--- src/rtl/uart_disp_pkg.sv ---
// Shared constants and types for the UART digit display.
//   NUM_DIGITS : number of BCD digits held and scanned
//   SEG_BLANK  : active-low pattern with every segment off
//   SEG_LUT    : active-low {g,f,e,d,c,b,a} patterns for digits 0..9
//   bcd_t      : one BCD digit
package uart_disp_pkg;

   localparam int NUM_DIGITS = 4;

   localparam logic [6:0] SEG_BLANK = 7'h7F;

   typedef logic [3:0] bcd_t;

   localparam logic [6:0] SEG_LUT [10] = '{
      7'h40, 7'h79, 7'h24, 7'h30, 7'h19,
      7'h12, 7'h02, 7'h78, 7'h00, 7'h10
   };

endpackage

--- src/rtl/seg7_decode.sv ---
// Combinational BCD to seven-segment decoder, common-anode (active-low).
//   digit : 4-bit code
//   seg   : {g,f,e,d,c,b,a}, active-low; blank for codes 10..15
module seg7_decode
   import uart_disp_pkg::*;
(
   input  bcd_t       digit,
   output logic [6:0] seg
);

   always_comb begin
      seg = SEG_BLANK;
      if (digit <= 4'd9) begin
         seg = SEG_LUT[digit];
      end
   end

endmodule

--- src/rtl/uart_digit_display.sv ---
// Collects decimal digits from the UART receiver into a 4-digit BCD shift
// buffer (newest on the right) and scans them onto a multiplexed
// common-anode seven-segment display. Non-decimal codes set a sticky error.
//   clk, rst    : system clock, asynchronous active-high reset
//   data        : received digit code
//   data_valid  : level from receiver; only its rising edge accepts a digit
//   clear       : synchronous clear of buffer, count and error
//   value_bcd   : buffer, [3:0] newest, [15:12] oldest
//   digit_count : digits held, 0..4, saturating
//   err         : sticky non-decimal flag
//   seg         : {g,f,e,d,c,b,a}, active-low
//   an          : digit enables, active-low, an[0] rightmost
module uart_digit_display
   import uart_disp_pkg::*;
#(
   parameter int CLK_FREQ   = 12000000,
   parameter int REFRESH_HZ = 1000
) (
   input  logic        clk,
   input  logic        rst,
   input  logic [3:0]  data,
   input  logic        data_valid,
   input  logic        clear,
   output logic [15:0] value_bcd,
   output logic [2:0]  digit_count,
   output logic        err,
   output logic [6:0]  seg,
   output logic [3:0]  an
);

   localparam int CLKS_PER_DIGIT = CLK_FREQ / REFRESH_HZ;
   localparam int PRE_W          = $clog2(CLKS_PER_DIGIT);
   localparam logic [PRE_W-1:0] PRE_LAST = PRE_W'(CLKS_PER_DIGIT - 1);
   localparam logic [2:0]       COUNT_MAX = 3'(NUM_DIGITS);

   logic             dv_d;
   logic             accept;
   logic [PRE_W-1:0] prescale;
   logic [1:0]       scan_idx;
   bcd_t             digit_sel;
   logic [6:0]       seg_dec;

   assign accept = data_valid & ~dv_d;

   always_ff @(posedge clk or posedge rst) begin
      if (rst) begin
         dv_d <= 1'b0;
      end else begin
         dv_d <= data_valid;
      end
   end

   // Clear wins over a same-cycle accept, so the digit is dropped.
   always_ff @(posedge clk or posedge rst) begin
      if (rst) begin
         value_bcd   <= '0;
         digit_count <= '0;
         err         <= 1'b0;
      end else if (clear) begin
         value_bcd   <= '0;
         digit_count <= '0;
         err         <= 1'b0;
      end else if (accept) begin
         if (data <= 4'd9) begin
            value_bcd <= {value_bcd[11:0], data};
            if (digit_count != COUNT_MAX) begin
               digit_count <= digit_count + 3'd1;
            end
         end else begin
            err <= 1'b1;
         end
      end
   end

   always_ff @(posedge clk or posedge rst) begin
      if (rst) begin
         prescale <= '0;
         scan_idx <= '0;
      end else if (prescale == PRE_LAST) begin
         prescale <= '0;
         scan_idx <= scan_idx + 2'd1;
      end else begin
         prescale <= prescale + 1'b1;
      end
   end

   assign digit_sel = value_bcd[4*scan_idx +: 4];

   seg7_decode u_decode (
      .digit (digit_sel),
      .seg   (seg_dec)
   );

   // Positions beyond the held digit count are blanked, but their anode
   // is still driven so the scan timing stays uniform.
   always_ff @(posedge clk or posedge rst) begin
      if (rst) begin
         seg <= SEG_BLANK;
         an  <= 4'hF;
      end else begin
         an <= ~(4'b0001 << scan_idx);
         if ({1'b0, scan_idx} >= digit_count) begin
            seg <= SEG_BLANK;
         end else begin
            seg <= seg_dec;
         end
      end
   end

endmodule

--- config.mk ---
export PLATFORM = asap7
export DESIGN_NAME = uart_digit_display
export DESIGN_NICKNAME = d
export VERILOG_FILES = /design/src/rtl/uart_disp_pkg.sv /design/src/rtl/seg7_decode.sv /design/src/rtl/uart_digit_display.sv
export SDC_FILE = /design/constraint.sdc
export NUM_CORES = 1
export LEC_CHECK = 0
export BUFFER_PORTS_ARGS = -buffer_cell BUFx2_ASAP7_75t_R
export CAP_MARGIN = 40
export CELL_PAD_IN_SITES_DETAIL_PLACEMENT = 0
export CELL_PAD_IN_SITES_GLOBAL_PLACEMENT = 1
export CORE_UTILIZATION = 50
export CORNER = WC
export DETAILED_ROUTE_END_ITERATION = 8
export GPL_TIMING_DRIVEN = 0
export PLACE_DENSITY = 0.91
export REMOVE_ABC_BUFFERS = 1
export SYNTH_ARGS = -nofsm -noshare
export SYNTH_HDL_FRONTEND = slang
export SYNTH_SLANG_ARGS = --single-unit
export TNS_END_PERCENT = 5
--- constraint.sdc ---
# times in ps, capacitances in fF
create_clock -name clk -period 1250 [get_ports clk]
set_clock_uncertainty 20 [all_clocks]
set_input_delay 250 -clock clk [delete_from_list [all_inputs] [get_ports clk]]
set_output_delay 250 -clock clk [all_outputs]
set_load 10 [all_outputs]
== After elaboration in Yosys (flattened, before gate mapping) ==
Memories as Yosys holds them, arrays and structs flattened.
Index checks and enable logic that the tools add are counted.

* Memories: 1
* Logic and storage cells: 46
* Output and inout port bits: 31
* Input bits: 8
* Flip-flop bits (word level): 48
* Memory bits (read-only): 112

* Magnitude comparators: 4
* Shift-type cells: 2
* Multiplexer cells: 15
* Equality and inequality tests: 3
* Bitwise operators: 4
* $add $sub $neg: 3
* Reductions and logical operators: 6

{| class="wikitable"
|+ Memories
! name !! depth !! bits a word !! read ports !! clocked after Yosys merged registers in !! write ports !! line !! text
|-
| (no name shown) || 16 || 7 || 1 || 0 || 0 || seg7_decode.sv:14 || <nowiki>seg = SEG_LUT[digit];</nowiki>
|}

{| class="wikitable"
|+ Operators with widths
! operator !! count
|-
| two-way mux 16 bit || 3
|-
| two-way mux 7 bit || 4
|-
| variable part select 16 x 5 -> 4 bit || 1
|-
| adder 14 x 1 -> 14 bit (second input constant) || 1
|-
| == test 14 bit (second input constant) || 1
|-
| two-way mux 14 bit || 1
|-
| two-way mux 3 bit || 4
|-
| <= comparator 4 bit (second input constant) || 2
|-
| nonzero test 2 bit || 3
|-
| greater-or-equal comparator 5 bit (second input constant) || 1
|-
| inverter 4 -> 5 bit || 1
|-
| inverter 4 bit || 1
|-
| AND reduction 2 bit || 2
|-
| << shifter 1 x 2 -> 4 bit (first input constant) || 1
|-
| adder 3 x 1 -> 3 bit (second input constant) || 1
|-
| greater-or-equal comparator 2 x 3 -> 1 bit || 1
|-
| two-way mux 1 bit || 3
|-
| != test 3 bit (second input constant) || 1
|-
| AND reduction 3 bit || 1
|-
| adder 2 x 1 -> 2 bit (second input constant) || 1
|-
| != test 2 bit (second input constant) || 1
|-
| bitwise AND 1 bit || 1
|-
| inverter 1 bit || 1
|}

== Logic depth before layout (Yosys ltp) ==
Gate-level depths: netlist of the first run.

* Word-level depth: 7
* Gate-level depth with buffers: 7
* Gate-level depth less buffers: 5

== Cells and area by module ==
A second synthesis of the first run with hierarchy kept.

* Cells, all modules: 257
* Area total of the unflattened synthesis: 36.785 µm²

{| class="wikitable"
|+ By module, submodules not included
! module !! times used !! area an instance (µm²) !! seq. area each (µm²) !! cells an instance
|-
| uart_digit_display || 1 || 34.350 || 18.196 || 234
|-
| seg7_decode || 1 || 2.435 || 0.000 || 23
|}

== Worst setup path before layout of the first run ==
No wires, ideal clock.

* Path type: input port to flip-flop
* Start point: input port data[2]
* End point: register value_bcd[11]
* Buffers on the path: 2
* Data required time: 1218.8 ps
* Arrival time: 507.3 ps
* Slack: 711.5 ps
* Stages: 6
* Cells stage by stage: OAI21x1 > AND3x1 > BUFx2 > NAND2x1 > OA211x2 > BUFx2

* Cells in the longest elaborated chain, start to end: 3

{| class="wikitable"
|+ RTL lines
! item !! line !! text
|-
| from (decl) || uart_digit_display.sv:21 || <nowiki>input logic [3:0] data,</nowiki>
|-
| <= comparator 4 bit || uart_digit_display.sv:64 || <nowiki>if (data <= 4'd9) begin</nowiki>
|-
| nonzero test 2 bit (no source line) || n/a ||
|-
| AND reduction 2 bit (no source line) || n/a ||
|-
| to (signal assigned) || uart_digit_display.sv:65 || <nowiki>value_bcd <= {value_bcd[11:0], data};</nowiki>
|-
| to (decl) || uart_digit_display.sv:24 || <nowiki>output logic [15:0] value_bcd,</nowiki>
|}

No other way between the ends.
A chain may end at the register's enable or synchronous reset.

== Worst setup path after layout of the first run ==
* Start point: register digit_count[0]
* End point: output port digit_count[0]

{| class="wikitable"
|+ RTL lines
! item !! line !! text
|-
| from (decl) || uart_digit_display.sv:25 || <nowiki>output logic [2:0] digit_count,</nowiki>
|-
| from (signal assigned) || uart_digit_display.sv:67 || <nowiki>digit_count <= digit_count + 3'd1;</nowiki>
|}

No word-level cell between the ends.

==> out/summary.txt, run 1 <==
Register Area -> 18.20 sq um
Final Setup Violations -> 0
htree depth -> 2
DRC violations left -> 0
CTS Buf Count -> 5
post-cts sizing count -> 0
Detail Placement HPWL -> 443.6 um
IO Pins -> 39
Yosys top cell area share -> 48.65%
vias in the first global route -> 2,148
status -> finished clean
post-synthesis sequential area ratio -> 48.65%
Design Power -> 0.00005765 W
post-route minimum period -> 584.7 ps
WL final -> 560 um
Main synth FF type -> DFFASRHQNx1
die width -> 10.65 um
clk buf depth -> 2
first-pass GRT wire length -> 947 um
critical path required time -> 980 ps
critical path's slowest cell -> DFFASRHQNx1
Synth Instances -> 253
1st-iter DRT viols -> 55
GRT overflow -> 0
CTS tree -> done
Starting Density -> 52.04%
critical path class -> flip-flop to output port
post-route antenna net violation count -> 0
area added between synthesis and finish -> 16.41%
crit path cell chain -> INVx1 > BUFx2
core footprint -> 71.86 sq um
syn avg cell area -> 0.1478 sq um
post-detailed-route wirelength per cell -> 1.447 um
vias per cell -> 5.959
RSZ-0062 raised after global routing -> false
hold_buf cts -> 0
area of the multi-input gates -> 15.70 sq um
postcts setup bufs -> 0
total negative slack -> 0 ps
layout net count -> 332
Root Buffer -> BUFx2
Mapped Area -> 37.40 sq um
most frequent cells in the layout -> 48 x DFFASRHQNx1, 48 x TIEHIx1, 43 x BUFx2
Critical Path AT -> 315 ps
Final Max Tran Viols -> 0
Fmax -> 1710 MHz
PortBufs -> 38
routability cong. -> 0.5452
Site Rows -> 31
Worst setup EP type -> output port
total of max-cap violations -> 0
DIE HEIGHT -> 10.65 um
share of synthesized registers carrying an async set or reset -> 100.0%
number of diodes -> 0
Yosys warnings -> 1
period utilization -> 46.78%
Slew @ Worst Pin -> 301.7 ps
Cell variety after synth -> 28
clock sinks -> 48
Synth area leaders -> DFFASRHQNx1 49%, OA211x2 6.9%, NAND2x1 6.5%
Leak Pwr -> 444.5 nW
worst skew pair latency -> 86 ps
TritonRoute pass-1 iters -> 2
die area -> 113.4 sq um
Worst VDD drop -> 0.3858 mV
layout cell share with drive strength beyond 1 -> 33.85%
synthesized flop and latch total -> 48
Fillers -> 389
CP Launch Type -> flip-flop
largest area contributor in the netlist -> DFFASRHQNx1
pin count of the biggest net entering global routing -> 25
vias post-DR -> 2,306
CP Max Fanout -> 4
GR Util All Layers -> 6.393%
Worst Hold Class -> flip-flop to flip-flop
Slew HR -> 5.704%
Cell Pwr Density -> 1324 mW/mm^2
Critical Path Max Stage Delay -> 113 ps
clk slew on worst S/H paths -> 69 ps
final hold vios -> 0
-- per-stage QoR --
step	hold WS, ps	util (%)	setup slack (ps)	area, sq um	std cells
after floorplan	66.58	-	652.5	37.76	277
after global placement	71.80	58.92	564.5	42.34	377
after detailed placement	73.67	59.59	589.8	42.82	379
after CTS	71.13	60.58	665.5	43.54	387
after global routing	73.94	60.58	650.7	43.54	387
final	72.11	60.58	665.3	43.54	387
-- cells by family after synthesis --
kind of cell / after synthesis / share of synthesized area [%]
and+or+nand+nor: 74 / 17.93
buffers and inverters: 63 / 9.240
AOI/OAI and AO/OA: 57 / 19.77
DFF: 48 / 48.65
xor gates and xnor gates: 10 / 4.288
other: 1 / 0.1170
-- flip-flops by register name, summed over array words and instances (netlist names) --
signal and flops:
digit_count 3, err 1, value_bcd 16, dv_d 1, seg 7, scan_idx 2
an 4, prescale 14
-- per-layer routing --
| metal | routed length [um] | vias to the layer above | share of wire (%) | track usage, % |
|---|---|---|---|---|
| M7 | 0 | - | 0 | 0 |
| M6 | 0 | 0 | 0 | 0 |
| M5 | 15 | 0 | 2.7 | 1.988 |
| M4 | 64 | 17 | 11 | 3.137 |
| M3 | 278 | 102 | 50 | 12.50 |
| M2 | 202 | 1273 | 36 | 13.79 |
| M1 | - | 914 | - | - |
-- worst max-delay path: cells and delay by family, from the launching register on --
| kind | cells | cell delay [ps] |
|---|---|---|
| buf+inv | 2 | 113 |
| flops | 1 | 113 |
-- cell usage after synthesis, drive strengths merged (6+ instances only) --
master      n
OR2         6
AND2       11
AND3        6
OA211      22
INV        40
NOR2        7
NAND2      28
BUF        23
DFFASRHQN  48
AO21       12
AO211       7
OR3         7
-- worst paths after layout --
path | startpoint | end | slack (ps) | depth (start not counted)
max | digit_count[0] | digit_count[0] | 665 | 2
min | prescale[0] | prescale[0] | 72 | 0
max reg2reg | scan_idx[0] | seg[4] | 694 | 5
min reg2reg | prescale[0] | prescale[0] | 72 | 0
max in group asynchronous | rst | seg[5] | 924 | 3
min in group asynchronous | rst | digit_count[0] | 152 | 2
-- layout make-up --
type	instances	area share (%)
sequential	48	41.79
timing repair buffer	40	7.435
multi-input combinational	141	36.07
tie	48	4.823
inverter	40	4.086
clock inverter	2	0.4019
clock buffer	6	1.239
tap	62	4.153
-- power breakdown --
part           internal (W)  switching (W)
Combinational    0.00000451     0.00000934
Clock            0.00000608      0.0000111
Sequential        0.0000252    0.000000963
No activity file was read; power rests on OpenSTA's default activity.
==> run 2: changes to the inputs <==
--- a/config.mk
+++ b/config.mk
@@ -9,11 +9,11 @@
 export CAP_MARGIN = 40
 export CELL_PAD_IN_SITES_DETAIL_PLACEMENT = 0
 export CELL_PAD_IN_SITES_GLOBAL_PLACEMENT = 1
-export CORE_UTILIZATION = 50
+export CORE_UTILIZATION = 42
 export CORNER = WC
 export DETAILED_ROUTE_END_ITERATION = 8
 export GPL_TIMING_DRIVEN = 0
-export PLACE_DENSITY = 0.91
+export PLACE_DENSITY = 0.82
 export REMOVE_ABC_BUFFERS = 1
 export SYNTH_ARGS = -nofsm -noshare
 export SYNTH_HDL_FRONTEND = slang
==> constraint.sdc (replaced) <==
# times in ps, capacitances in fF
create_clock -name clk -period 505 [get_ports clk]
set_clock_uncertainty 20 [all_clocks]
set_input_delay 101 -clock clk [delete_from_list [all_inputs] [get_ports clk]]
set_output_delay 101 -clock clk [all_outputs]
set_load 10 [all_outputs]
==> run 2 against run 1 <==
Net effect: critical path type is now flip-flop to flip-flop; die area grew 15%; via count is 2.9% higher; largest cell class unchanged; register-to-register slack worse by 690 ps; sequential share of layout area fell by 1.3 points; routed wire length grew 7.3%; cell count grew 5.4%.
==> out/summary.txt, run 2 (same netlist as run 1, synthesis figures left out) <==
area added between synthesis and finish -> 20.19%
GR Util All Layers -> 5.721%
Worst Hold Class -> input pin to flip-flop
total negative slack -> 0 ps
TritonRoute pass-1 iters -> 3
DRC violations left -> 0
Slew @ Worst Pin -> 301.1 ps
Starting Density -> 43.36%
Design Power -> 0.0001430 W
setup ws final -> 2.008 ps
worst skew pair latency -> 86 ps
critical path required time -> 543 ps
layout cell share with drive strength beyond 1 -> 36.76%
Leak Pwr -> 472.7 nW
GRT overflow -> 0
1st-iter DRT viols -> 42
M3 wire length -> 292 um
Final Max Tran Viols -> 0
clk buf depth -> 2
end point of the critical path -> prescale[10]
Site Rows -> 34
Worst VDD drop -> 1.160 mV
Root Buffer -> BUFx2
routed length on M4 -> 50 um
clk slew on worst S/H paths -> 69 ps
Cell Pwr Density -> 3180 mW/mm^2
Slew HR -> 5.914%
clock sinks -> 48
Placement Setup Slack -> -43.17 ps
register-to-register setup slack -> 2 ps
core footprint -> 86.26 sq um
reg2reg start -> prescale[1]
vias per cell -> 5.814
critical path class -> flip-flop to flip-flop
Largest register FFs -> 16
period utilization -> 99.60%
Detail Placement HPWL -> 457.1 um
post-detailed-route wirelength per cell -> 1.473 um
DIE HEIGHT -> 11.44 um
Worst setup EP type -> flip-flop
number of diodes -> 0
Regs by FF count -> value_bcd x16, prescale x14, seg x7
Final Setup Violations -> 0
RSZ-0062 raised after global routing -> true
layout net count -> 347
Top reg by flops -> value_bcd
CTS Buf Count -> 5
worst reg2reg endpoint -> prescale[10]
htree depth -> 2
WL final -> 601 um
PortBufs -> 38
CTS tree -> done
Critical Path AT -> 541 ps
total of max-cap violations -> 0
Fmax -> 1988 MHz
final hold vios -> 0
Routed M2 length -> 244 um
die area -> 130.8 sq um
pin count of the biggest net entering global routing -> 25
routability cong. -> 0.5206
crit path launch -> prescale[1]
IO Pins -> 39
cell depth of the worst flop-to-flop path -> 5
final core utilization -> 52.11%
post-route antenna net violation count -> 0
die width -> 11.44 um
most frequent cells in the layout -> 57 x BUFx2, 48 x DFFASRHQNx1, 48 x TIEHIx1
post-route minimum period -> 503.0 ps
status -> finished clean
vias in the first global route -> 2,175
commonest non-fill, non-tap cell in the layout -> BUFx2
vias post-DR -> 2,372
first-pass GRT wire length -> 1000 um
CP Max Fanout -> 5
CP Launch Type -> flip-flop
run 2: how the worst min path moves through the flow:
| stage | cells after the start | end | startpoint |
|---|---|---|---|
| global placement | 0 | prescale[0] | prescale[0] |
| detailed placement | 0 | prescale[0] | prescale[0] |
| floorplan | 0 | dv_d | data_valid |
| CTS | 3 | err | clear |
| global route | 2 | dv_d | data_valid |
| finish | 3 | err | clear |
run 2: final cells by class:
type	count	area, sq um
repair buffers	55	4.461
well taps	68	1.983
multi-input cells	141	15.70
clock inverters	2	0.1750
fillers	464	41.31
flip-flops and latches	48	18.20
clock buffers	6	0.5395
tie cells	48	2.100
inverters	40	1.793
run 2: power breakdown:
part	switching, W	total (W)	internal (W)
Combinational	0.0000234	0.0000352	0.0000114
Clock	0.0000278	0.0000429	0.0000151
Sequential	0.00000239	0.0000649	0.0000624
run 2: metrics by stage:
stage | cells | hold WS, ps | area, sq um
2_1_floorplan | 277 | 62.14 | 37.76
4_1_cts | 397 | 12.71 | 44.08
3_3_place_gp | 383 | 71.90 | 42.52
3_5_place_dp | 385 | 72.61 | 43.05
6_report | 408 | 16.29 | 44.95
5_1_grt | 408 | 8.618 | 44.95
run 2: what timing repair did:
action	CTS	global route
setup buffers	1	11
hold endpoints to repair	8	0
endpoints found under the setup margin	8	6
hold buffers	3	0
gates resized for setup	1	0
run 2: worst max-delay path: stages, from the launching register on:
cell and delay [ps]:
DFFASRHQNx1 123, OR5x1 94, OR3x1 67, OR4x1 82
XOR2x2 59, AND2x2 28
run 2: layer usage:
| metal | vias to the layer above | share of wire, % | track usage, % |
|---|---|---|---|
| M7 | - | 0 | 0 |
| M6 | 0 | 0 | 0 |
| M5 | 0 | 2.5 | 1.772 |
| M4 | 14 | 8.3 | 2.194 |
| M3 | 106 | 49 | 11.04 |
| M2 | 1308 | 41 | 13.10 |
| M1 | 944 | - | - |
